This design was run with modified .lib files in place of the original ASAP7 PDK's. Gate delays, capacitances and power were changed (see the excerpt below), so these are not the results of the original ASAP7. The PDK's .lef, .gds and wire RC files are unchanged.

--- src/rtl/clk_gate_ctrl.sv ---
// Idle-detect clock-gating controller: per-bank RUN/IDLE_WAIT/GATED/WAKE FSMs
// driving registered ICG enables, plus a saturating count of gating events.
module clk_gate_ctrl #(
  parameter int unsigned N_DOM    = 4,
  parameter int unsigned WAKE_CYC = 2
) (
  input  logic             clk,
  input  logic             reset,
  input  logic [N_DOM-1:0] act,
  input  logic             force_on,
  input  logic [7:0]       idle_thr,
  input  logic             stat_clr,
  output logic [N_DOM-1:0] clk_en,
  output logic [N_DOM-1:0] rdy,
  output logic [N_DOM-1:0] gated,
  output logic [15:0]      gate_events
);

  typedef enum logic [1:0] {
    ST_RUN   = 2'd0,
    ST_IDLE  = 2'd1,
    ST_GATED = 2'd2,
    ST_WAKE  = 2'd3
  } state_e;

  localparam logic [3:0] WAKE_L = 4'(WAKE_CYC);
  localparam logic [4:0] WAKE_X = 5'(WAKE_CYC);

  state_e           state_q [N_DOM];
  state_e           state_d [N_DOM];
  logic [7:0]       icnt_q  [N_DOM];
  logic [7:0]       icnt_d  [N_DOM];
  logic [3:0]       wcnt_q  [N_DOM];
  logic [3:0]       wcnt_d  [N_DOM];
  logic [N_DOM-1:0] idle_s;
  logic [N_DOM-1:0] enter_s;
  logic [N_DOM-1:0] clk_en_q, clk_en_d;
  logic [N_DOM-1:0] rdy_q, rdy_d;
  logic [N_DOM-1:0] gated_q, gated_d;
  logic [4:0]       n_enter_s;
  logic [16:0]      ev_sum_s;
  logic [15:0]      gate_events_q, gate_events_d;

  assign idle_s = ~act & {N_DOM{~force_on & (idle_thr != 8'd0)}};

  // Per-bank next state, counters and the flop-bound output decode
  always_comb begin
    clk_en_d = {N_DOM{1'b1}};
    rdy_d    = {N_DOM{1'b1}};
    gated_d  = {N_DOM{1'b0}};
    enter_s  = {N_DOM{1'b0}};
    for (int i = 0; i < N_DOM; i++) begin
      state_d[i] = state_q[i];
      icnt_d[i]  = icnt_q[i];
      wcnt_d[i]  = wcnt_q[i];
      case (state_q[i])
        ST_RUN: begin
          if (idle_s[i]) begin
            if (idle_thr == 8'd1) begin
              state_d[i] = ST_GATED;
              icnt_d[i]  = 8'd0;
              enter_s[i] = 1'b1;
            end else begin
              state_d[i] = ST_IDLE;
              icnt_d[i]  = 8'd1;
            end
          end else begin
            icnt_d[i] = 8'd0;
          end
        end
        ST_IDLE: begin
          if (!idle_s[i]) begin
            state_d[i] = ST_RUN;
            icnt_d[i]  = 8'd0;
          end else if (({1'b0, icnt_q[i]} + 9'd1) >= {1'b0, idle_thr}) begin
            // threshold is re-read every cycle, so a lowered value gates at once
            state_d[i] = ST_GATED;
            icnt_d[i]  = 8'd0;
            enter_s[i] = 1'b1;
          end else begin
            icnt_d[i] = icnt_q[i] + 8'd1;
          end
        end
        ST_GATED: begin
          if (act[i] || force_on) begin
            wcnt_d[i]  = 4'd0;
            state_d[i] = (WAKE_L == 4'd0) ? ST_RUN : ST_WAKE;
          end else begin
            state_d[i] = ST_GATED;
          end
        end
        ST_WAKE: begin
          if (({1'b0, wcnt_q[i]} + 5'd1) == WAKE_X) begin
            state_d[i] = ST_RUN;
            wcnt_d[i]  = 4'd0;
          end else begin
            wcnt_d[i] = wcnt_q[i] + 4'd1;
          end
        end
        default: begin
          state_d[i] = ST_RUN;
          icnt_d[i]  = 8'd0;
          wcnt_d[i]  = 4'd0;
        end
      endcase
      clk_en_d[i] = (state_d[i] != ST_GATED);
      rdy_d[i]    = (state_d[i] == ST_RUN) || (state_d[i] == ST_IDLE);
      gated_d[i]  = (state_d[i] == ST_GATED);
    end
  end

  // Population count of banks entering GATED and the saturating accumulate
  always_comb begin
    n_enter_s = 5'd0;
    for (int i = 0; i < N_DOM; i++) begin
      n_enter_s = n_enter_s + {4'd0, enter_s[i]};
    end
    ev_sum_s = {1'b0, gate_events_q} + {12'd0, n_enter_s};
    if (stat_clr) begin
      gate_events_d = 16'd0;
    end else if (ev_sum_s[16]) begin
      gate_events_d = 16'hFFFF;
    end else begin
      gate_events_d = ev_sum_s[15:0];
    end
  end

  // State, counter and output registers
  always_ff @(posedge clk) begin
    if (reset) begin
      for (int i = 0; i < N_DOM; i++) begin
        state_q[i] <= ST_RUN;
        icnt_q[i]  <= 8'd0;
        wcnt_q[i]  <= 4'd0;
      end
      clk_en_q      <= {N_DOM{1'b1}};
      rdy_q         <= {N_DOM{1'b1}};
      gated_q       <= {N_DOM{1'b0}};
      gate_events_q <= 16'd0;
    end else begin
      for (int i = 0; i < N_DOM; i++) begin
        state_q[i] <= state_d[i];
        icnt_q[i]  <= icnt_d[i];
        wcnt_q[i]  <= wcnt_d[i];
      end
      clk_en_q      <= clk_en_d;
      rdy_q         <= rdy_d;
      gated_q       <= gated_d;
      gate_events_q <= gate_events_d;
    end
  end

  assign clk_en      = clk_en_q;
  assign rdy         = rdy_q;
  assign gated       = gated_q;
  assign gate_events = gate_events_q;

endmodule
--- config.mk ---
export PLATFORM = asap7
export DESIGN_NAME = clk_gate_ctrl
export DESIGN_NICKNAME = d
export VERILOG_FILES = /design/src/rtl/clk_gate_ctrl.sv
export SDC_FILE = /design/constraint.sdc
export NUM_CORES = 1
export LEC_CHECK = 0
export BC_NLDM_LIB_FILES = /design/modified/asap7sc7p5t_AO_RVT_FF_nldm_211120.lib /design/modified/asap7sc7p5t_INVBUF_RVT_FF_nldm_220122.lib /design/modified/asap7sc7p5t_OA_RVT_FF_nldm_211120.lib /design/modified/asap7sc7p5t_SIMPLE_RVT_FF_nldm_211120.lib /design/modified/asap7sc7p5t_SEQ_RVT_FF_nldm_220123.lib
export BUFFER_PORTS_ARGS = -buffer_cell BUFx4_ASAP7_75t_R
export CORE_ASPECT_RATIO = 0.8
export CORE_UTILIZATION = 61
export CORNER = BC
export DETAILED_ROUTE_END_ITERATION = 8
export PLACE_DENSITY = 0.8
export SYNTH_ARGS = -nofsm -noshare
export SYNTH_HDL_FRONTEND = slang
export SYNTH_SLANG_ARGS = --single-unit
--- constraint.sdc ---
# times in ps, capacitances in fF
create_clock -name clk -period 1190 [get_ports clk]
set_clock_uncertainty 5 [all_clocks]
set_input_delay 119 -clock clk [delete_from_list [all_inputs] [get_ports clk]]
set_output_delay 119 -clock clk [all_outputs]
set_load 1 [all_outputs]
--- asap7_excerpts/config.mk ---
# Excerpt of asap7/config.mk
# A value set with ?= is a default, which the design's own settings replace.
export DONT_USE_CELLS          = *x1p*_ASAP7* *xp*_ASAP7*
export DONT_USE_CELLS          += SDF* ICG*
export PLACE_DENSITY ?= 0.60
export MIN_ROUTING_LAYER       ?= M2
export MIN_CLK_ROUTING_LAYER   ?= M4
export MAX_ROUTING_LAYER       ?= M7
--- asap7_excerpts/tech.lef ---
# Excerpt of asap7/lef/asap7_tech_1x_201209.lef
LAYER M1
  TYPE ROUTING ;
  DIRECTION VERTICAL ;
  PITCH 0.036 ;
  WIDTH 0.018 ;
END M1
LAYER M2
  TYPE ROUTING ;
  DIRECTION HORIZONTAL ;
  WIDTH 0.018 ;
  PITCH 0.045 0.036 ;
END M2
LAYER M3
  TYPE ROUTING ;
  DIRECTION VERTICAL ;
  PITCH 0.036 ;
  WIDTH 0.018 ;
END M3
LAYER M4
  TYPE ROUTING ;
  DIRECTION HORIZONTAL ;
  PITCH 0.048 ;
  WIDTH 0.024 ;
END M4
LAYER M5
  TYPE ROUTING ;
  DIRECTION VERTICAL ;
  PITCH 0.048 ;
  WIDTH 0.024 ;
END M5
LAYER M6
  TYPE ROUTING ;
  DIRECTION HORIZONTAL ;
  PITCH 0.064 ;
  WIDTH 0.032 ;
END M6
LAYER M7
  TYPE ROUTING ;
  DIRECTION VERTICAL ;
  PITCH 0.064 ;
  WIDTH 0.032 ;
  TYPE ROUTING ;
  DIRECTION VERTICAL ;
END M7
# Excerpt of asap7/lef/asap7sc7p5t_28_R_1x_220121a.lef
SITE asap7sc7p5t
  CLASS CORE ;
  SIZE 0.054 BY 0.270 ;
END asap7sc7p5t
--- asap7_excerpts/setRC.tcl ---
# Excerpt of asap7/setRC.tcl
# Resistance in kohm and capacitance in fF, per um of wire. Final timing uses extracted values instead.
set_layer_rc -layer M2 -resistance 4.62311E-02 -capacitance 1.84542E-01
set_layer_rc -layer M3 -resistance 3.63251E-02 -capacitance 1.53955E-01
set_layer_rc -layer M4 -resistance 2.03083E-02 -capacitance 1.89434E-01
set_layer_rc -layer M5 -resistance 1.93005E-02 -capacitance 1.71593E-01
set_layer_rc -layer M6 -resistance 1.18619E-02 -capacitance 1.76146E-01
set_layer_rc -layer M7 -resistance 1.25311E-02 -capacitance 1.47030E-01
set_wire_rc -signal -resistance 3.23151E-02 -capacitance 1.73323E-01
set_wire_rc -clock -resistance 5.13971E-02 -capacitance 1.44549E-01
--- asap7_excerpts/modified/cells.lib ---
/* modified .lib (not the original values) */
/* Excerpt of the modified library that the flow read. It holds, for a selection of cell families,
   the type with the most instances after synthesis (run 1). It also covers part of the worst setup
   path after layout (run 1). Some of that path's arcs have their delay table, with only the index
   points near the path's slews and loads. Of an arc's conditions, only those that set its delay on
   the path are kept. The other tables are samples, cut to their first index points. All files have
   the units and conditions of the first. Everything else is left out. */
/* /design/modified/asap7sc7p5t_AO_RVT_FF_nldm_211120.lib (modified) */
library (asap7sc7p5t_AO_RVT_FF_nldm_211120) {
  delay_model : table_lookup;
  capacitive_load_unit (1,ff);
  leakage_power_unit : "1pW";
  time_unit : "1ps";
  voltage_unit : "1V";
  nom_voltage : 0.77;
  lu_table_template (delay_template_7x7_x1) {
    variable_1 : input_net_transition;
    variable_2 : total_output_net_capacitance;
  }
  cell (AO21x1_ASAP7_75t_R) {
    area : 0.08748;
    leakage_power () {
      value : 189.455;
    }
    pin (Y) {
      direction : output;
      function : "(A1 * A2) + (B)";
    }
    pin (A1) {
      direction : input;
      capacitance : 0.682009;
    }
    pin (A2) {
      direction : input;
      capacitance : 0.69759;
    }
    pin (B) {
      direction : input;
      capacitance : 0.697909;
    }
  }
  cell (AO221x1_ASAP7_75t_R) {
    area : 0.1458;
    pin (Y) {
      direction : output;
      function : "(A1 * A2) + (B1 * B2) + (C)";
      timing () {
        related_pin : "C";
        timing_sense : positive_unate;
        timing_type : combinational;
        when : "(A1 * !A2 * B1 * !B2)";
        cell_fall (delay_template_7x7_x1) {
          index_1 ("5, 10, 20, 40");
          index_2 ("1.44, 2.88");
          values ( \
            "18.129, 21.4133", \
            "19.0021, 22.2845", \
            "20.739, 24.0266", \
            "23.7393, 27.1002" \
          );
        }
      }
    }
    pin (A1) {
      direction : input;
      capacitance : 0.576838;
    }
    pin (A2) {
      direction : input;
      capacitance : 0.539233;
    }
    pin (B1) {
      direction : input;
      capacitance : 0.627479;
    }
    pin (B2) {
      direction : input;
      capacitance : 0.591345;
    }
    pin (C) {
      direction : input;
      capacitance : 0.587853;
    }
  }
}
/* /design/modified/asap7sc7p5t_INVBUF_RVT_FF_nldm_220122.lib (modified) */
library (asap7sc7p5t_INVBUF_RVT_FF_nldm_211120) {
  lu_table_template (delay_template_7x7_x1) {
    variable_1 : input_net_transition;
    variable_2 : total_output_net_capacitance;
  }
  cell (BUFx2_ASAP7_75t_R) {
    area : 0.0729;
    leakage_power () {
      value : 167.869;
    }
    pin (Y) {
      direction : output;
      function : "A";
      timing () {
        related_pin : "A";
        timing_sense : positive_unate;
        timing_type : combinational;
        cell_rise (delay_template_7x7_x1) {
          index_1 ("5, 10");
          index_2 ("1.44, 2.88");
          values ( \
            "10.6514, 12.571", \
            "11.9312, 13.846" \
          );
        }
      }
    }
    pin (A) {
      direction : input;
      capacitance : 0.796318;
    }
  }
  cell (INVx1_ASAP7_75t_R) {
    area : 0.04374;
    leakage_power () {
      value : 47.2935;
    }
    pin (Y) {
      direction : output;
      function : "!A";
      timing () {
        related_pin : "A";
        timing_sense : negative_unate;
        timing_type : combinational;
        cell_fall (delay_template_7x7_x1) {
          index_1 ("20, 40, 80, 160");
          index_2 ("0.72, 1.44, 2.88, 5.76");
          values ( \
            "8.11113, 11.0746, 15.6512, 23.1616", \
            "10.1926, 14.1882, 20.3768, 29.7024", \
            "12.6506, 18.0122, 26.1829, 38.8333", \
            "15.3077, 22.4593, 33.4226, 49.9696" \
          );
        }
      }
    }
    pin (A) {
      direction : input;
      capacitance : 1.0119;
    }
  }
}
/* /design/modified/asap7sc7p5t_OA_RVT_FF_nldm_211120.lib (modified) */
library (asap7sc7p5t_OA_RVT_FF_nldm_211120) {
  lu_table_template (delay_template_7x7_x1) {
    variable_1 : input_net_transition;
    variable_2 : total_output_net_capacitance;
  }
  power_lut_template (power_template_7x7_x1) {
    variable_1 : input_transition_time;
    variable_2 : total_output_net_capacitance;
  }
  cell (OA21x2_ASAP7_75t_R) {
    area : 0.10206;
    leakage_power () {
      value : 126.681;
    }
    pin (Y) {
      direction : output;
      function : "(A1 * B) + (A2 * B)";
      timing () {
        related_pin : "A1";
        timing_sense : positive_unate;
        timing_type : combinational;
        cell_rise (delay_template_7x7_x1) {
          index_1 ("80, 160, 320");
          index_2 ("1.44, 2.88");
          values ( \
            "33.8859, 36.8795", \
            "41.914, 45.1553", \
            "52.0369, 55.7502" \
          );
        }
      }
      internal_power () {
        related_pin : "B";
        when : "(!A1 * A2)";
        rise_power (power_template_7x7_x1) {
          index_1 ("5, 10");
          index_2 ("1.44, 2.88");
          values ( \
            "0.201201, 0.210512", \
            "0.195734, 0.204427" \
          );
        }
      }
    }
    pin (A1) {
      direction : input;
      capacitance : 0.896618;
    }
    pin (A2) {
      direction : input;
      capacitance : 0.94031;
    }
    pin (B) {
      direction : input;
      capacitance : 0.922665;
    }
  }
}
/* /design/modified/asap7sc7p5t_SIMPLE_RVT_FF_nldm_211120.lib (modified) */
library (asap7sc7p5t_SIMPLE_RVT_FF_nldm_250407) {
  lu_table_template (delay_template_7x7) {
    variable_1 : input_net_transition;
    variable_2 : total_output_net_capacitance;
  }
  power_lut_template (power_template_7x7) {
    variable_1 : input_transition_time;
    variable_2 : total_output_net_capacitance;
  }
  cell (AND2x2_ASAP7_75t_R) {
    area : 0.08748;
    cell_leakage_power : 127.945;
    leakage_power () {
      value : 127.945;
    }
    pin (Y) {
      direction : output;
      function : "(A * B)";
    }
    pin (A) {
      direction : input;
      capacitance : 0.616424;
    }
    pin (B) {
      direction : input;
      capacitance : 0.628942;
    }
  }
  cell (AND4x1_ASAP7_75t_R) {
    area : 0.10206;
    pin (Y) {
      direction : output;
      function : "(A * B * C * D)";
      timing () {
        related_pin : "D";
        timing_sense : positive_unate;
        timing_type : combinational;
        cell_fall (delay_template_7x7) {
          index_1 ("5, 10, 20");
          index_2 ("0.72, 1.44");
          values ( \
            "11.819, 13.8012", \
            "13.512, 15.4844", \
            "16.5336, 18.5227" \
          );
        }
      }
    }
    pin (A) {
      direction : input;
      capacitance : 0.716773;
    }
    pin (B) {
      direction : input;
      capacitance : 0.669106;
    }
    pin (C) {
      direction : input;
      capacitance : 0.667201;
    }
    pin (D) {
      direction : input;
      capacitance : 0.686761;
    }
  }
  cell (FAx1_ASAP7_75t_R) {
    area : 0.20412;
    pin (CON) {
      direction : output;
      function : "(!A * !B) + (!A * !CI) + (!B * !CI)";
      timing () {
        related_pin : "B";
        timing_sense : negative_unate;
        timing_type : combinational;
        when : "(!A * CI)";
        cell_rise (delay_template_7x7) {
          index_1 ("20, 40");
          index_2 ("0.72, 1.44");
          values ( \
            "16.9531, 20.3779", \
            "21.5566, 25.6036" \
          );
        }
      }
    }
    pin (SN) {
      direction : output;
      function : "(A * B * !CI) + (A * !B * CI) + (!A * B * CI) + (!A * !B * !CI)";
    }
    pin (A) {
      direction : input;
      capacitance : 2.77886;
    }
    pin (B) {
      direction : input;
      capacitance : 3.04909;
    }
    pin (CI) {
      direction : input;
      capacitance : 2.24575;
    }
  }
  cell (MAJx2_ASAP7_75t_R) {
    area : 0.13122;
    cell_leakage_power : 305.805;
    leakage_power () {
      value : 305.805;
    }
    pin (Y) {
      direction : output;
      function : "(A * B) + (A * C) + (B * C)";
    }
    pin (A) {
      direction : input;
      capacitance : 0.897721;
    }
    pin (B) {
      direction : input;
      capacitance : 1.70095;
    }
    pin (C) {
      direction : input;
      capacitance : 1.4648;
    }
  }
  cell (NAND2x1_ASAP7_75t_R) {
    area : 0.08748;
    cell_leakage_power : 101.502;
    leakage_power () {
      value : 101.502;
    }
    pin (Y) {
      direction : output;
      function : "(!A) + (!B)";
      timing () {
        related_pin : "B";
        timing_sense : negative_unate;
        timing_type : combinational;
        cell_fall (delay_template_7x7) {
          index_1 ("10, 20, 40");
          index_2 ("0.72, 1.44, 2.88");
          values ( \
            "8.38971, 10.8632, 14.9396", \
            "10.1607, 13.4442, 18.6621", \
            "12.1687, 16.5752, 23.4772" \
          );
        }
      }
    }
    pin (A) {
      direction : input;
      capacitance : 1.18688;
    }
    pin (B) {
      direction : input;
      capacitance : 1.1886;
    }
  }
  cell (NOR2x1_ASAP7_75t_R) {
    area : 0.08748;
    cell_leakage_power : 87.1585;
    leakage_power () {
      value : 87.1585;
    }
    pin (Y) {
      direction : output;
      function : "(!A * !B)";
    }
    pin (A) {
      direction : input;
      capacitance : 1.25286;
    }
    pin (B) {
      direction : input;
      capacitance : 1.26982;
    }
  }
  cell (NOR3x1_ASAP7_75t_R) {
    area : 0.16038;
    pin (Y) {
      direction : output;
      function : "(!A * !B * !C)";
      timing () {
        related_pin : "C";
        timing_sense : negative_unate;
        timing_type : combinational;
        cell_rise (delay_template_7x7) {
          index_1 ("10, 20, 40");
          index_2 ("5.76, 11.52, 23.04, 46.08");
          values ( \
            "32.1305, 52.9137, 94.4109, 177.356", \
            "34.8415, 55.6689, 97.1745, 180.138", \
            "39.404, 60.4927, 102.063, 185.067" \
          );
        }
      }
    }
    pin (A) {
      direction : input;
      capacitance : 1.65051;
    }
    pin (B) {
      direction : input;
      capacitance : 1.60596;
    }
    pin (C) {
      direction : input;
      capacitance : 1.56078;
    }
  }
  cell (OR3x1_ASAP7_75t_R) {
    area : 0.08748;
    cell_leakage_power : 94.6487;
    leakage_power () {
      value : 94.6487;
    }
    pin (Y) {
      direction : output;
      function : "(A) + (B) + (C)";
      internal_power () {
        related_pin : "C";
        rise_power (power_template_7x7) {
          index_1 ("5, 10, 20");
          index_2 ("0.72, 1.44");
          values ( \
            "0.248776, 0.256917", \
            "0.242583, 0.249057", \
            "0.236773, 0.242562" \
          );
        }
      }
    }
    pin (A) {
      direction : input;
      capacitance : 0.784434;
    }
    pin (B) {
      direction : input;
      capacitance : 0.735824;
    }
    pin (C) {
      direction : input;
      capacitance : 0.775522;
    }
  }
  cell (OR4x1_ASAP7_75t_R) {
    area : 0.10206;
    pin (Y) {
      direction : output;
      function : "(A) + (B) + (C) + (D)";
      timing () {
        related_pin : "C";
        timing_sense : positive_unate;
        timing_type : combinational;
        cell_fall (delay_template_7x7) {
          index_1 ("10, 20, 40");
          index_2 ("2.88, 5.76, 11.52");
          values ( \
            "28.1259, 34.7805, 46.6425", \
            "29.6074, 36.2644, 48.126", \
            "32.2471, 38.9749, 50.864" \
          );
        }
      }
    }
    pin (A) {
      direction : input;
      capacitance : 0.788316;
    }
    pin (B) {
      direction : input;
      capacitance : 0.736374;
    }
    pin (C) {
      direction : input;
      capacitance : 0.734801;
    }
    pin (D) {
      direction : input;
      capacitance : 0.756532;
    }
  }
  cell (XNOR2x2_ASAP7_75t_R) {
    area : 0.16038;
    cell_leakage_power : 225.373;
    leakage_power () {
      value : 225.373;
    }
    pin (Y) {
      direction : output;
      function : "(A * B) + (!A * !B)";
      timing () {
        related_pin : "B";
        timing_sense : negative_unate;
        timing_type : combinational;
        when : "!A";
        cell_fall (delay_template_7x7) {
          index_1 ("20, 40, 80, 160");
          index_2 ("1.44, 2.88");
          values ( \
            "41.5056, 45.3919", \
            "45.47, 49.3206", \
            "51.0194, 54.8409", \
            "58.2462, 62.1027" \
          );
        }
      }
    }
    pin (A) {
      direction : input;
      capacitance : 1.12553;
    }
    pin (B) {
      direction : input;
      capacitance : 1.05491;
    }
  }
}
/* /design/modified/asap7sc7p5t_SEQ_RVT_FF_nldm_220123.lib (modified) */
library (asap7sc7p5t_SEQ_RVT_FF_nldm_220123) {
  lu_table_template (delay_template_7x7) {
    variable_1 : input_net_transition;
    variable_2 : total_output_net_capacitance;
  }
  power_lut_template (passive_power_template_7x1) {
    variable_1 : input_transition_time;
  }
  cell (DFFHQNx1_ASAP7_75t_R) {
    area : 0.2916;
    leakage_power () {
      value : 257.694;
    }
    pin (QN) {
      direction : output;
      function : "IQN";
      timing () {
        related_pin : "CLK";
        timing_sense : non_unate;
        timing_type : rising_edge;
        cell_fall (delay_template_7x7) {
          index_1 ("5, 10, 20, 40");
          index_2 ("11.52, 23.04");
          values ( \
            "58.0308, 82.2898", \
            "59.378, 83.6516", \
            "61.8194, 86.0671", \
            "65.2987, 89.558" \
          );
        }
      }
    }
    pin (CLK) {
      direction : input;
      capacitance : 0.51157;
      internal_power () {
        when : "(!D * !QN)";
        fall_power (passive_power_template_7x1) {
          index_1 ("5, 10, 20");
          values ( \
            "0.437963, 0.434428, 0.431281" \
          );
        }
      }
    }
    pin (D) {
      direction : input;
      capacitance : 0.608923;
    }
    ff (IQN,IQNN) {
      clocked_on : "CLK";
      next_state : "!D";
    }
  }
}
Results with the modified .lib:
Cells and area after synthesis (run 1), for the excerpt's cell types
Cells by type
  INVx1: count 94, total area 4.112 sq um
  DFFHQNx1: count 84, total area 24.494 sq um
  OR3x1: count 73, total area 6.386 sq um
  OA21x2: count 47, total area 4.797 sq um
  AO21x1: count 43, total area 3.762 sq um
  BUFx2: count 37, total area 2.697 sq um
  NOR2x1: count 33, total area 2.887 sq um
  NAND2x1: count 29, total area 2.537 sq um
  AND2x2: count 28, total area 2.449 sq um
  XNOR2x2: count 22, total area 3.528 sq um
  OR4x1: count 21, total area 2.143 sq um
  MAJx2: count 7, total area 0.919 sq um
  NOR3x1: count 4, total area 0.642 sq um
  AO221x1: count 4, total area 0.583 sq um
  AND4x1: count 4, total area 0.408 sq um
  FAx1: count 3, total area 0.612 sq um
  types not in the excerpt (26): count 149, total area 18.546 sq um
  all cells: count 682, total area 81.502 sq um

Slew, load and delay along the final worst setup path (run 1)
Loads are pin plus wire capacitance. Wire resistance can move a delay away from a plain table lookup.
Start of the path
  path type: reg-to-reg
  launch clock arrival: 41.6 ps
Arc by arc
  DFFHQNx1: timing arc CLK->QN, edges rise->fall, wire delay to the input 0.0 ps, input transition 15.6 ps, load 14.66 fF, cell delay 65.1 ps, output arrival 106.8 ps
  NOR3x2: timing arc A->Y, edges fall->rise, wire delay to the input 3.9 ps, input transition 77.7 ps, load 3.83 fF, cell delay 29.9 ps, output arrival 140.6 ps
  XNOR2x2: timing arc B->Y, edges rise->fall, wire delay to the input 0.4 ps, input transition 42.5 ps, load 2.80 fF, cell delay 49.3 ps, output arrival 190.2 ps
  OA211x2: timing arc B->Y, edges fall->fall, wire delay to the input 0.3 ps, input transition 19.0 ps, load 0.66 fF, cell delay 32.4 ps, output arrival 222.9 ps
  AO221x1: timing arc C->Y, edges fall->fall, wire delay to the input 0.0 ps, input transition 10.5 ps, load 1.75 fF, cell delay 19.7 ps, output arrival 242.6 ps
  OAI21x1: timing arc A2->Y, edges fall->rise, wire delay to the input 0.2 ps, input transition 11.0 ps, load 3.97 fF, cell delay 19.6 ps, output arrival 262.5 ps
  NAND2x1: timing arc B->Y, edges rise->fall, wire delay to the input 0.6 ps, input transition 33.8 ps, load 0.75 fF, cell delay 11.7 ps, output arrival 274.8 ps
  AND4x1: timing arc D->Y, edges fall->fall, wire delay to the input 0.1 ps, input transition 15.4 ps, load 0.94 fF, cell delay 15.7 ps, output arrival 290.5 ps
  OR3x1: timing arc A->Y, edges fall->fall, wire delay to the input 0.1 ps, input transition 9.1 ps, load 3.12 fF, cell delay 22.1 ps, output arrival 312.7 ps
  FAx1: timing arc B->SN, edges fall->rise, wire delay to the input 0.2 ps, input transition 18.2 ps, load 1.10 fF, cell delay 28.7 ps, output arrival 341.6 ps
  INVx1: timing arc A->Y, edges rise->fall, wire delay to the input 0.1 ps, input transition 29.4 ps, load 3.09 fF, cell delay 18.4 ps, output arrival 360.0 ps
  FAx1: timing arc B->CON, edges fall->rise, wire delay to the input 0.2 ps, input transition 23.9 ps, load 1.05 fF, cell delay 19.5 ps, output arrival 379.7 ps
  INVx1: timing arc A->Y, edges rise->fall, wire delay to the input 0.0 ps, input transition 25.9 ps, load 3.93 fF, cell delay 19.7 ps, output arrival 399.4 ps
  FAx1: timing arc CI->CON, edges fall->rise, wire delay to the input 0.4 ps, input transition 27.7 ps, load 3.01 fF, cell delay 28.7 ps, output arrival 428.5 ps
  INVx1: timing arc A->Y, edges rise->fall, wire delay to the input 0.0 ps, input transition 44.8 ps, load 1.02 fF, cell delay 12.1 ps, output arrival 440.7 ps
  OR3x1: timing arc C->Y, edges fall->fall, wire delay to the input 0.1 ps, input transition 15.5 ps, load 2.50 fF, cell delay 22.8 ps, output arrival 463.6 ps
  OR2x2: timing arc B->Y, edges fall->fall, wire delay to the input 0.2 ps, input transition 15.2 ps, load 6.31 fF, cell delay 22.1 ps, output arrival 485.8 ps
  OR4x1: timing arc C->Y, edges fall->fall, wire delay to the input 0.2 ps, input transition 17.5 ps, load 5.60 fF, cell delay 35.0 ps, output arrival 521.1 ps
  NOR3x1: timing arc C->Y, edges fall->rise, wire delay to the input 0.7 ps, input transition 30.2 ps, load 12.10 fF, cell delay 59.4 ps, output arrival 581.2 ps
  OA21x2: timing arc A1->Y, edges rise->rise, wire delay to the input 2.1 ps, input transition 111.9 ps, load 0.89 fF, cell delay 35.9 ps, output arrival 619.2 ps
At the end point
  arrival time: 619.2 ps
  data required time: 1219.9 ps
  path slack: 600.7 ps

Results with the modified .lib:
==> results.json, run 1 <==
{
  "grt_overflow_total": 0,
  "slew_viol_final": 0,
  "m2Wirelength_um": 592,
  "crit_path_cell_trace": "NOR3x2 > XNOR2x2 > OA211x2 > AO221x1 > OAI21x1 > NAND2x1 > AND4x1 > OR3x1 > FAx1 > INVx1 > FAx1 > INVx1 > FAx1 > INVx1 > OR3x1 > OR2x2 > OR4x1 > NOR3x1 > OA21x2",
  "drtPass1Iterations": 4,
  "ctsLongestPathBuffers": 2,
  "grt_pass1_wl_um": 2411,
  "critPathSlowestCell": "DFFHQNx1",
  "cp_max_fo": 12,
  "first_global_vias": 5267,
  "grt_util_all_layers_pct": 9.821,
  "seq_area_um2": 24.49,
  "synth_ff_type": "DFFHQNx1",
  "cts_tree": "done",
  "wl_m3_um": 705,
  "synthMostInstantiatedCell": "INVx1",
  "min_from": "icnt_q[1][7]",
  "cp_top_family": "simple AND/OR/NAND/NOR gates",
  "drt-vias-per-instance": 7.643,
  "m4WireLength_um": 125,
  "dieWidth_um": 14.92,
  "yosysTopAreaCell": "DFFHQNx1",
  "timing.slew.headroom_pct": 49.98,
  "reg2reg_depth": 19,
  "fin_crit_sh_pct": 49.52,
  "holdPathEnd": "icnt_q[1][7]",
  "synthTopCellsByCount": "94 x INVx1, 84 x DFFHQNx1, 73 x OR3x1",
  "netlist_top_cells_area": "DFFHQNx1 30%, OR3x1 7.8%, OA21x2 5.9%, INVx1 5.0%, AO21x1 4.6%",
  "arrival_ps": 619,
  "status": "finished clean",
  "vias": 5893,
  "postCtsHoldBufs": 0,
  "io_buffer_count": 43,
  "synth_sequential_area_ratio_pct": 30.05,
  "clockRootBuffer": "BUFx4",
  "yosys_register_bits": 84,
  "ioPinCount": 44,
  "multiInputGateArea_um2": 49.38,
  "num_antenna_cells": 0,
  "pre_cts_ws_ps": 558.7,
  "dp_hpwl_um": 1051,
  "drc": 0,
  "wire_per_inst_um": 1.899,
  "end_kind": "flip-flop",
  "crit_type": "reg2reg",
  "path_clk_slew_ps": 16,
  "placed_cell_area_um2": 84.53,
  "hold_depth": 2,
  "yosys_warnings": 1,
  "fin_area_um2": 85.92,
  "dieArea_um2": 184.1,
  "gp_congestion": 0.5562,
  "htree_levels": 3,
  "setup_viol": 0,
  "critical_path_buf_inv_count": 3,
  "max_clock_freq_mhz": 1697,
  "min_period_ps": 589.3,
  "nets": 711,
  "n_fill_cell": 670,
  "cp.required_ps": 1220,
  "start_util_pct": 63.48,
  "coreArea_um2": 128.4,
  "avgSynthCellArea_um2": 0.1195,
  "wl_um": 1464,
  "worst_pin_slew_ps": 160.1,
  "fin_ws_ps": 600.7,
  "vdd_ir_drop_max_v": 0.0006684,
  "syn_inst": 682,
  "yosys.area.top_type_share_pct": 30.05,
  "syn_to_final_growth_pct": 5.421,
  "post-cts-setup-buffers": 0,
  "cts_resized": 0,
  "hold_violations": 0,
  "start_kind": "flip-flop",
  "syn-num-nets": 701,
  "r2r-end": "gate_events[7]",
  "final.setup.tns_ps": 0,
  "ant_nets": 0,
  "dieHeight_um": 12.34,
  "cellLeakagePower_nw": 88.85,
  "worstReg2RegStart": "icnt_q[0][0]",
  "rows": 37,
  "maxCapViolCount": 0,
  "cts_sinks": 84,
  "netlist_area_um2": 81.50,
  "ys_types": 42,
  "p_per_area_mw_per_mm2": 1761,
  "clock_latency_ps": 42,
  "max_stage_delay_ps": 65,
  "rsz0062_at_grt": "no",
  "hp-class": "reg2reg",
  "layout-drive-gt1-share_pct": 31.42,
  "grt_start_max_net_pins": 61,
  "drt_iter0_markers": 150,
  "async_flop_share_pct": 0,
  "cts_inserted_buffers": 9,
  "worst-r2r-setup-slack_ps": 601
}
state kept, by name (all words and copies together), names as in the netlist:
name         count
state_q          8
gated            4
clk_en           4
wcnt_q          16
rdy              4
gate_events     16
icnt_q          32
per-stage QoR:
stage	utilization (%)	power, mW	cells	hold WS [ps]
2_1_floorplan	-	0.09243	682	32.78
3_3_place_gp	65.84	0.09545	755	33.96
3_5_place_dp	65.84	0.09573	755	34.37
4_1_cts	66.92	0.1522	771	34.61
5_1_grt	66.92	0.1566	771	36.37
6_report	66.92	0.1513	771	34.70
cells by family (layout without fill, tap and decap cells):
kind of cell             count (synthesis)  after routing  synth area share [%]
AO/OA/AOI/OAI                          180            180                 25.33
adder cells (fa/ha/maj)                 10             10                 1.878
flip-flops                              84             84                 30.05
AND/OR/NAND/NOR                        246            246                 28.64
buffers and inverters                  138            153                 9.356
XOR/XNOR                                24             24                 4.741
where the power goes:
part | internal [mW] | leakage (nW) | switching, mW
sequential | 0.0652 | 23.1 | 0.00458
clock | 0.0188 | 1.79 | 0.0390
combinational | 0.00888 | 63.9 | 0.0148
total | 0.0928 | 88.8 | 0.0584
layout make-up:
class	instances	area share [%]
inverters	94	4.785
multi-input cells	460	57.48
well taps	74	2.511
clock inverters	4	0.2885
flip-flops and latches	84	28.51
repair buffers	43	5.108
clock buffers	12	1.324
how the worst max path moves through the flow:
stage / start / cells after the start / slack, ps / to
finish: icnt_q[0][0] / 19 / 601 / gate_events[7]
detailed placement: idle_thr[0] / 20 / 559 / gate_events[7]
CTS: icnt_q[0][0] / 19 / 603 / gate_events[7]
global placement: idle_thr[0] / 20 / 567 / gate_events[2]
global route: icnt_q[0][0] / 19 / 578 / gate_events[8]
floorplan: idle_thr[0] / 21 / 602 / gate_events[2]
layout by cell type (no fill, tap or decap), types with 3 or more instances in the layout:
cell and n:
AO32x1 7, FAx1 3, DFFHQNx1 84, INVx2 3, OA211x2 16, AO21x1 43, AO22x1 5, AND4x1 4
MAJx2 7, OR2x2 24, OA22x2 4, NOR3x1 4, AND2x2 28, BUFx4 52, OR4x1 21, BUFx2 3
XNOR2x2 22, AOI21x1 21, OR3x1 73, NAND2x1 29, OA21x2 47, INVx1 94, OR5x1 12, AND3x1 8
AOI211x1 3, NAND3x1 6, AO221x1 4, NOR2x1 33, OAI21x1 8, OAI22x1 13
worst min-delay path, stage by stage (launching register included):
cell	delay, ps
DFFHQNx1	35
AO21x1	10
AOI21x1	5
metal layers:
layer  up-vias  share of wire (%)  track usage [%]
M6           0                  0                0
M2        3189                 40            22.87
M1        2363                  -                -
M4          51                8.5            3.158
M3         290                 48            19.36
M7           -                  0                0
M5           0                2.8            2.394
(Power assumes the default switching activity.)
==> run 2: changes to the inputs <==
Settings changed: CORE_UTILIZATION 61 to 55, PLACE_DENSITY 0.8 to 0.76.
Clock period 1190 ps to 500 ps, I/O delays scaled along.
Results with the modified .lib:
==> run 2 against run 1 <==
Compared with the run above:
- die area grew 9.3%
- worst setup slack lost 600 ps
- utilization shrank 4.2 points
- hold slack gained 0.34 ps
- sequential share of layout area shrank 1.8 points
- clock power grew to 3.2 times the previous value
- total power grew to 2.7 times the previous value
- sequential power grew 130%
- cell count grew 7.5%
- global-route usage shrank 0.31 points
- fmax grew 18%
- sequential cell count is the same
==> results.json, run 2 (synthesis gave the netlist of run 1 again) <==
{
  "status": "finished clean",
  "dp_cells": 806,
  "syn_to_final_growth_pct": 12.74,
  "layout-drive-gt1-share_pct": 36.98,
  "min_from": "reset",
  "cts_tree": "done",
  "hp-class": "in2reg",
  "vias": 6225,
  "cp_max_fo": 5,
  "placed_cell_area_um2": 89.00,
  "setup_viol": 0,
  "instances_no_fill": 829,
  "hold_violations": 0,
  "largest_reg_flops": 32,
  "fin_area_um2": 91.88,
  "end_kind": "flip-flop",
  "postCtsHoldBufs": 0,
  "wl_um": 1566,
  "timing.slew.headroom_pct": 47.34,
  "min_period_ps": 499.0,
  "fin_ws_ps": 0.9925,
  "grt_pass1_wl_um": 2557,
  "htree_levels": 3,
  "start_kind": "flip-flop",
  "rsz0062_at_grt": "yes",
  "vdd_ir_drop_max_v": 0.001714,
  "worstReg2RegStart": "icnt_q[0][0]",
  "ant_nets": 0,
  "max_clock_freq_mhz": 2004,
  "ctsLongestPathBuffers": 2,
  "drt-vias-per-instance": 7.509,
  "worst_pin_slew_ps": 168.5,
  "arrival_ps": 530,
  "cts_inserted_buffers": 9,
  "path_clk_slew_ps": 17,
  "cellLeakagePower_nw": 104.6,
  "first_global_vias": 5607,
  "crit_start": "icnt_q[0][0]",
  "largest-register": "icnt_q",
  "grt_util_all_layers_pct": 9.514,
  "clockRootBuffer": "BUFx4",
  "clock_latency_ps": 43,
  "dieHeight_um": 12.89,
  "dieArea_um2": 201.2,
  "slew_viol_final": 0,
  "start_util_pct": 55.68,
  "dp_hpwl_um": 1134,
  "n_fill_cell": 781,
  "dieWidth_um": 15.61,
  "drc": 0,
  "grt_start_max_net_pins": 61,
  "final.setup.tns_ps": 0,
  "cts_sinks": 84,
  "final_common_cell": "INVx1",
  "ioPinCount": 44,
  "rows": 40,
  "p_per_area_mw_per_mm2": 4503,
  "cp.required_ps": 531,
  "io_buffer_count": 43,
  "drt_iter0_markers": 174,
  "final_util_pct": 62.77,
  "pre_cts_ws_ps": -4.268,
  "num_antenna_cells": 0,
  "grt_overflow_total": 0,
  "fin_crit_sh_pct": 99.80,
  "maxCapViolCount": 0,
  "crit_type": "reg2reg",
  "gp_congestion": 0.5585,
  "drtPass1Iterations": 4,
  "nets": 763,
  "final_cell_mix": "93 x INVx1, 81 x DFFHQNx1, 73 x OR3x1",
  "coreArea_um2": 146.4,
  "wire_per_inst_um": 1.889
}
-- run 2: changes by cell type in the layout (fill, tap and decap cells not counted), moves of 2 or more --
| cell | delta |
|---|---|
| BUFx2 | -2 |
| BUFx6f | +3 |
| DFFHQNx1 | -3 |
| BUFx16f | +3 |
| DFFHQNx2 | +3 |
| BUFx3 | +48 |
-- run 2: worst max-delay path, cell delays in order, from the launching register on --
cell,delay [ps]
DFFHQNx2,51
BUFx6f,16
OR5x1,34
BUFx3,19
OR3x1,19
OA21x2,16
OA21x2,21
OAI21x1,10
NAND2x1,11
AND4x1,15
OR3x1,22
FAx1,29
INVx1,16
FAx1,18
INVx1,18
FAx1,24
INVx1,11
OR3x1,20
OR2x2,17
OR4x2,35
NOR3x2,22
BUFx3,19
OA21x2,19
-- run 2: path summary, 6_finish.rpt --
check,cells after the start,slack [ps],end
setup reg to reg,22,1,gate_events[7]
hold reg to reg,1,35,wcnt_q[0][2]
setup / recovery,22,1,gate_events[7]
hold / removal,2,35,wcnt_q[2][1]
-- run 2: area by class of cell --
cell class	count	area, um^2	share of cell area, %
multi-input combinational	460	49.62	54.00
tap	80	2.333	2.539
timing repair buffer	95	9.098	9.902
sequential	84	24.54	26.71
clock buffer	13	1.997	2.174
clock inverter	3	0.1750	0.1904
inverter	94	4.126	4.491
-- run 2: per-layer routing --
layer	GRT usage, %	vias up	routed length [um]
M7	0	-	0
M4	2.413	47	138
M6	0	0	0
M3	19.38	363	782
M5	2.174	0	33
M2	22.25	3348	612
M1	-	2467	-
-- run 2: timing repair --
item                                    CTS  global route
gates resized for setup                   1             3
setup buffers                             1             4
cloned                                    0             2
pin swaps                                 1             5
endpoints found under the setup margin    1            13
-- run 2: metrics by stage --
stage	hold WS, ps	power [mW]
detailed placement	34.78	0.2320
global placement	34.23	0.2314
global route	34.47	0.4257
floorplan	33.01	0.2199
CTS	34.29	0.4145
finish	35.04	0.4137
-- run 2: power by group --
part | switching, mW | internal (mW)
Sequential | 0.00752 | 0.155
Combinational | 0.0402 | 0.0244
Clock | 0.101 | 0.0860
==> run 3: changes to the inputs <==
Settings changed: CELL_PAD_IN_SITES_DETAIL_PLACEMENT set to 2, CELL_PAD_IN_SITES_GLOBAL_PLACEMENT set to 2, CORE_UTILIZATION 55 to 36, PLACE_DENSITY 0.76 to 0.77.
Results with the modified .lib:
==> run 3 against run 2 <==
Compared with the run above:
- die area rose by 45%
- total power fell by 7.9%
- final area barely moved
- register-to-register slack improved by 3 ps
- sequential cell count did not move
- sequential share of layout area barely moved
- clock-buffer cell count fell by 3
- via count fell by 1.0%
- first-iteration DRC count fell by 39%
- critical path type unchanged
- non-clock buffer count rose by 2
==> results.json, run 3 (synthesis gave the netlist of run 1 again) <==
{
  "layout-drive-gt1-share_pct": 37.20,
  "crit_type": "reg2reg",
  "postCtsHoldBufs": 0,
  "slew_viol_final": 0,
  "path_clk_slew_ps": 18,
  "n_fill_cell": 1389,
  "clock_latency_ps": 42,
  "wire_per_inst_um": 2.224,
  "ioPinCount": 44,
  "cts_inserted_buffers": 9,
  "cp_max_fo": 6,
  "num_antenna_cells": 0,
  "status": "finished clean",
  "final_common_cell": "INVx1",
  "rsz0062_at_grt": "yes",
  "drt-vias-per-instance": 7.267,
  "first_global_vias": 6120,
  "arrival_ps": 527,
  "critPathSlowestCell": "DFFHQNx2",
  "min_period_ps": 495.7,
  "max_clock_freq_mhz": 2017,
  "start_kind": "flip-flop",
  "grt_util_all_layers_pct": 7.878,
  "grt_overflow_total": 0,
  "maxCapViolCount": 0,
  "worst_pin_slew_ps": 140.7,
  "gp_congestion": 0.5548,
  "dieHeight_um": 15.46,
  "vias": 6162,
  "coreArea_um2": 222.2,
  "placed_cell_area_um2": 89.84,
  "dp_cells": 827,
  "ctsLongestPathBuffers": 2,
  "syn_to_final_growth_pct": 12.83,
  "dieArea_um2": 291.0,
  "nets": 765,
  "cp.required_ps": 531,
  "end_kind": "flip-flop",
  "max_stage_delay_ps": 49,
  "grt_pass1_wl_um": 3022,
  "setup_viol": 0,
  "drtPass1Iterations": 4,
  "cts_tree": "done",
  "largest_reg_flops": 32,
  "final_cell_mix": "93 x INVx1, 81 x DFFHQNx1, 73 x OR3x1",
  "timing.slew.headroom_pct": 56.03,
  "p_per_area_mw_per_mm2": 4144,
  "drc": 0,
  "fin_crit_sh_pct": 99.14,
  "cts_sinks": 84,
  "htree_levels": 3,
  "multiInputGateArea_um2": 49.54,
  "dp_hpwl_um": 1404,
  "seq_area_um2": 24.54,
  "instances_no_fill": 848,
  "crit_path_cell_trace": "BUFx3 > OR5x2 > BUFx3 > OR3x1 > OA21x2 > OA21x2 > OAI21x1 > NAND2x1 > AND4x1 > OR3x1 > FAx1 > INVx1 > FAx1 > INVx1 > FAx1 > INVx1 > OR3x1 > OR2x2 > OR4x2 > NOR3x2 > BUFx6f > AO21x1 > AND2x2",
  "final.setup.tns_ps": 0,
  "grt_start_max_net_pins": 61,
  "drt_iter0_markers": 106,
  "largest-register": "icnt_q",
  "dieWidth_um": 18.82,
  "hold_violations": 0,
  "timing.hold.ws_ps": 35.10,
  "io_buffer_count": 43,
  "hp-class": "reg2reg",
  "rows": 49,
  "ant_nets": 0,
  "vdd_ir_drop_max_v": 0.001204,
  "start_util_pct": 36.68,
  "wl_um": 1886,
  "cellLeakagePower_nw": 103.8,
  "fin_area_um2": 91.96,
  "clockRootBuffer": "BUFx4"
}
==> run 3: cell count changes in the layout (fill, tap and decap cells not counted) <==
cell / before / now
OR2x2: 23 / 24
BUFx2: 1 / 0
OR5x1: 12 / 11
BUFx4f: 1 / 0
OR2x6: 1 / 0
INVx3: 0 / 1
BUFx6f: 3 / 4
INVx2: 4 / 5
OR5x2: 0 / 1
BUFx3: 48 / 50
BUFx16f: 3 / 1
==> run 3: layout make-up <==
type / instances / area share (%)
multi-input combinational: 460 / 53.88
tap: 98 / 3.108
sequential: 84 / 26.68
inverter: 94 / 4.487
timing repair buffer: 97 / 10.16
clock inverter: 5 / 0.3330
clock buffer: 10 / 1.348
==> run 3: what timing repair did <==
action	in CTS	in global routing
setup endpoints to repair	13	13
resized for setup	3	1
setup buffers	3	2
gates cloned	0	1
pin swaps	1	5
==> run 3: layer usage <==
metal  vias to the layer above  routed length [um]  GRT usage, %  part of all wire [%]
M1                        2469                   -             -                     -
M2                        3486                 823         18.25                    44
M3                         166                 955         16.43                    51
M4                          41                  73         1.822                   3.9
M5                           0                  33         1.472                   1.7
M6                           0                   0             0                     0
M7                           -                   0             0                     0
==> run 3: worst max-delay path, delay by kind of cell, from the launching register on <==
family,cells,cell delay (ps)
AND/OR/NAND/NOR,10,207
buffers and inverters,6,94
adder cells (fa/ha/maj),3,71
AO/OA/AOI/OAI,4,56
flip-flops,1,49
==> run 3: stage by stage <==
| step | utilization, % | power, mW | setup slack (ps) |
|---|---|---|---|
| 2_1_floorplan | - | 0.2199 | -0.2280 |
| 3_3_place_gp | 40.44 | 0.2333 | -2.891 |
| 3_5_place_dp | 40.44 | 0.2345 | -12.99 |
| 4_1_cts | 41.27 | 0.3845 | 0.7575 |
| 5_1_grt | 41.39 | 0.3937 | -12.15 |
| 6_report | 41.39 | 0.3811 | 4.306 |
==> run 3: final timing paths <==
| path | start | endpoint | slack, ps | cells after the start |
|---|---|---|---|---|
| setup / recovery | icnt_q[0][0] | gate_events[6] | 4 | 23 |
| hold / removal | icnt_q[1][7] | icnt_q[1][7] | 35 | 2 |
| setup reg to reg | icnt_q[0][0] | gate_events[6] | 4 | 23 |
| hold reg to reg | icnt_q[1][7] | icnt_q[1][7] | 35 | 2 |
==> run 3: power breakdown <==
part	internal, mW	leakage, nW	switching, mW
logic	0.0247	78.2	0.0411
clock network	0.0540	2.21	0.0986
registers	0.155	23.4	0.00777
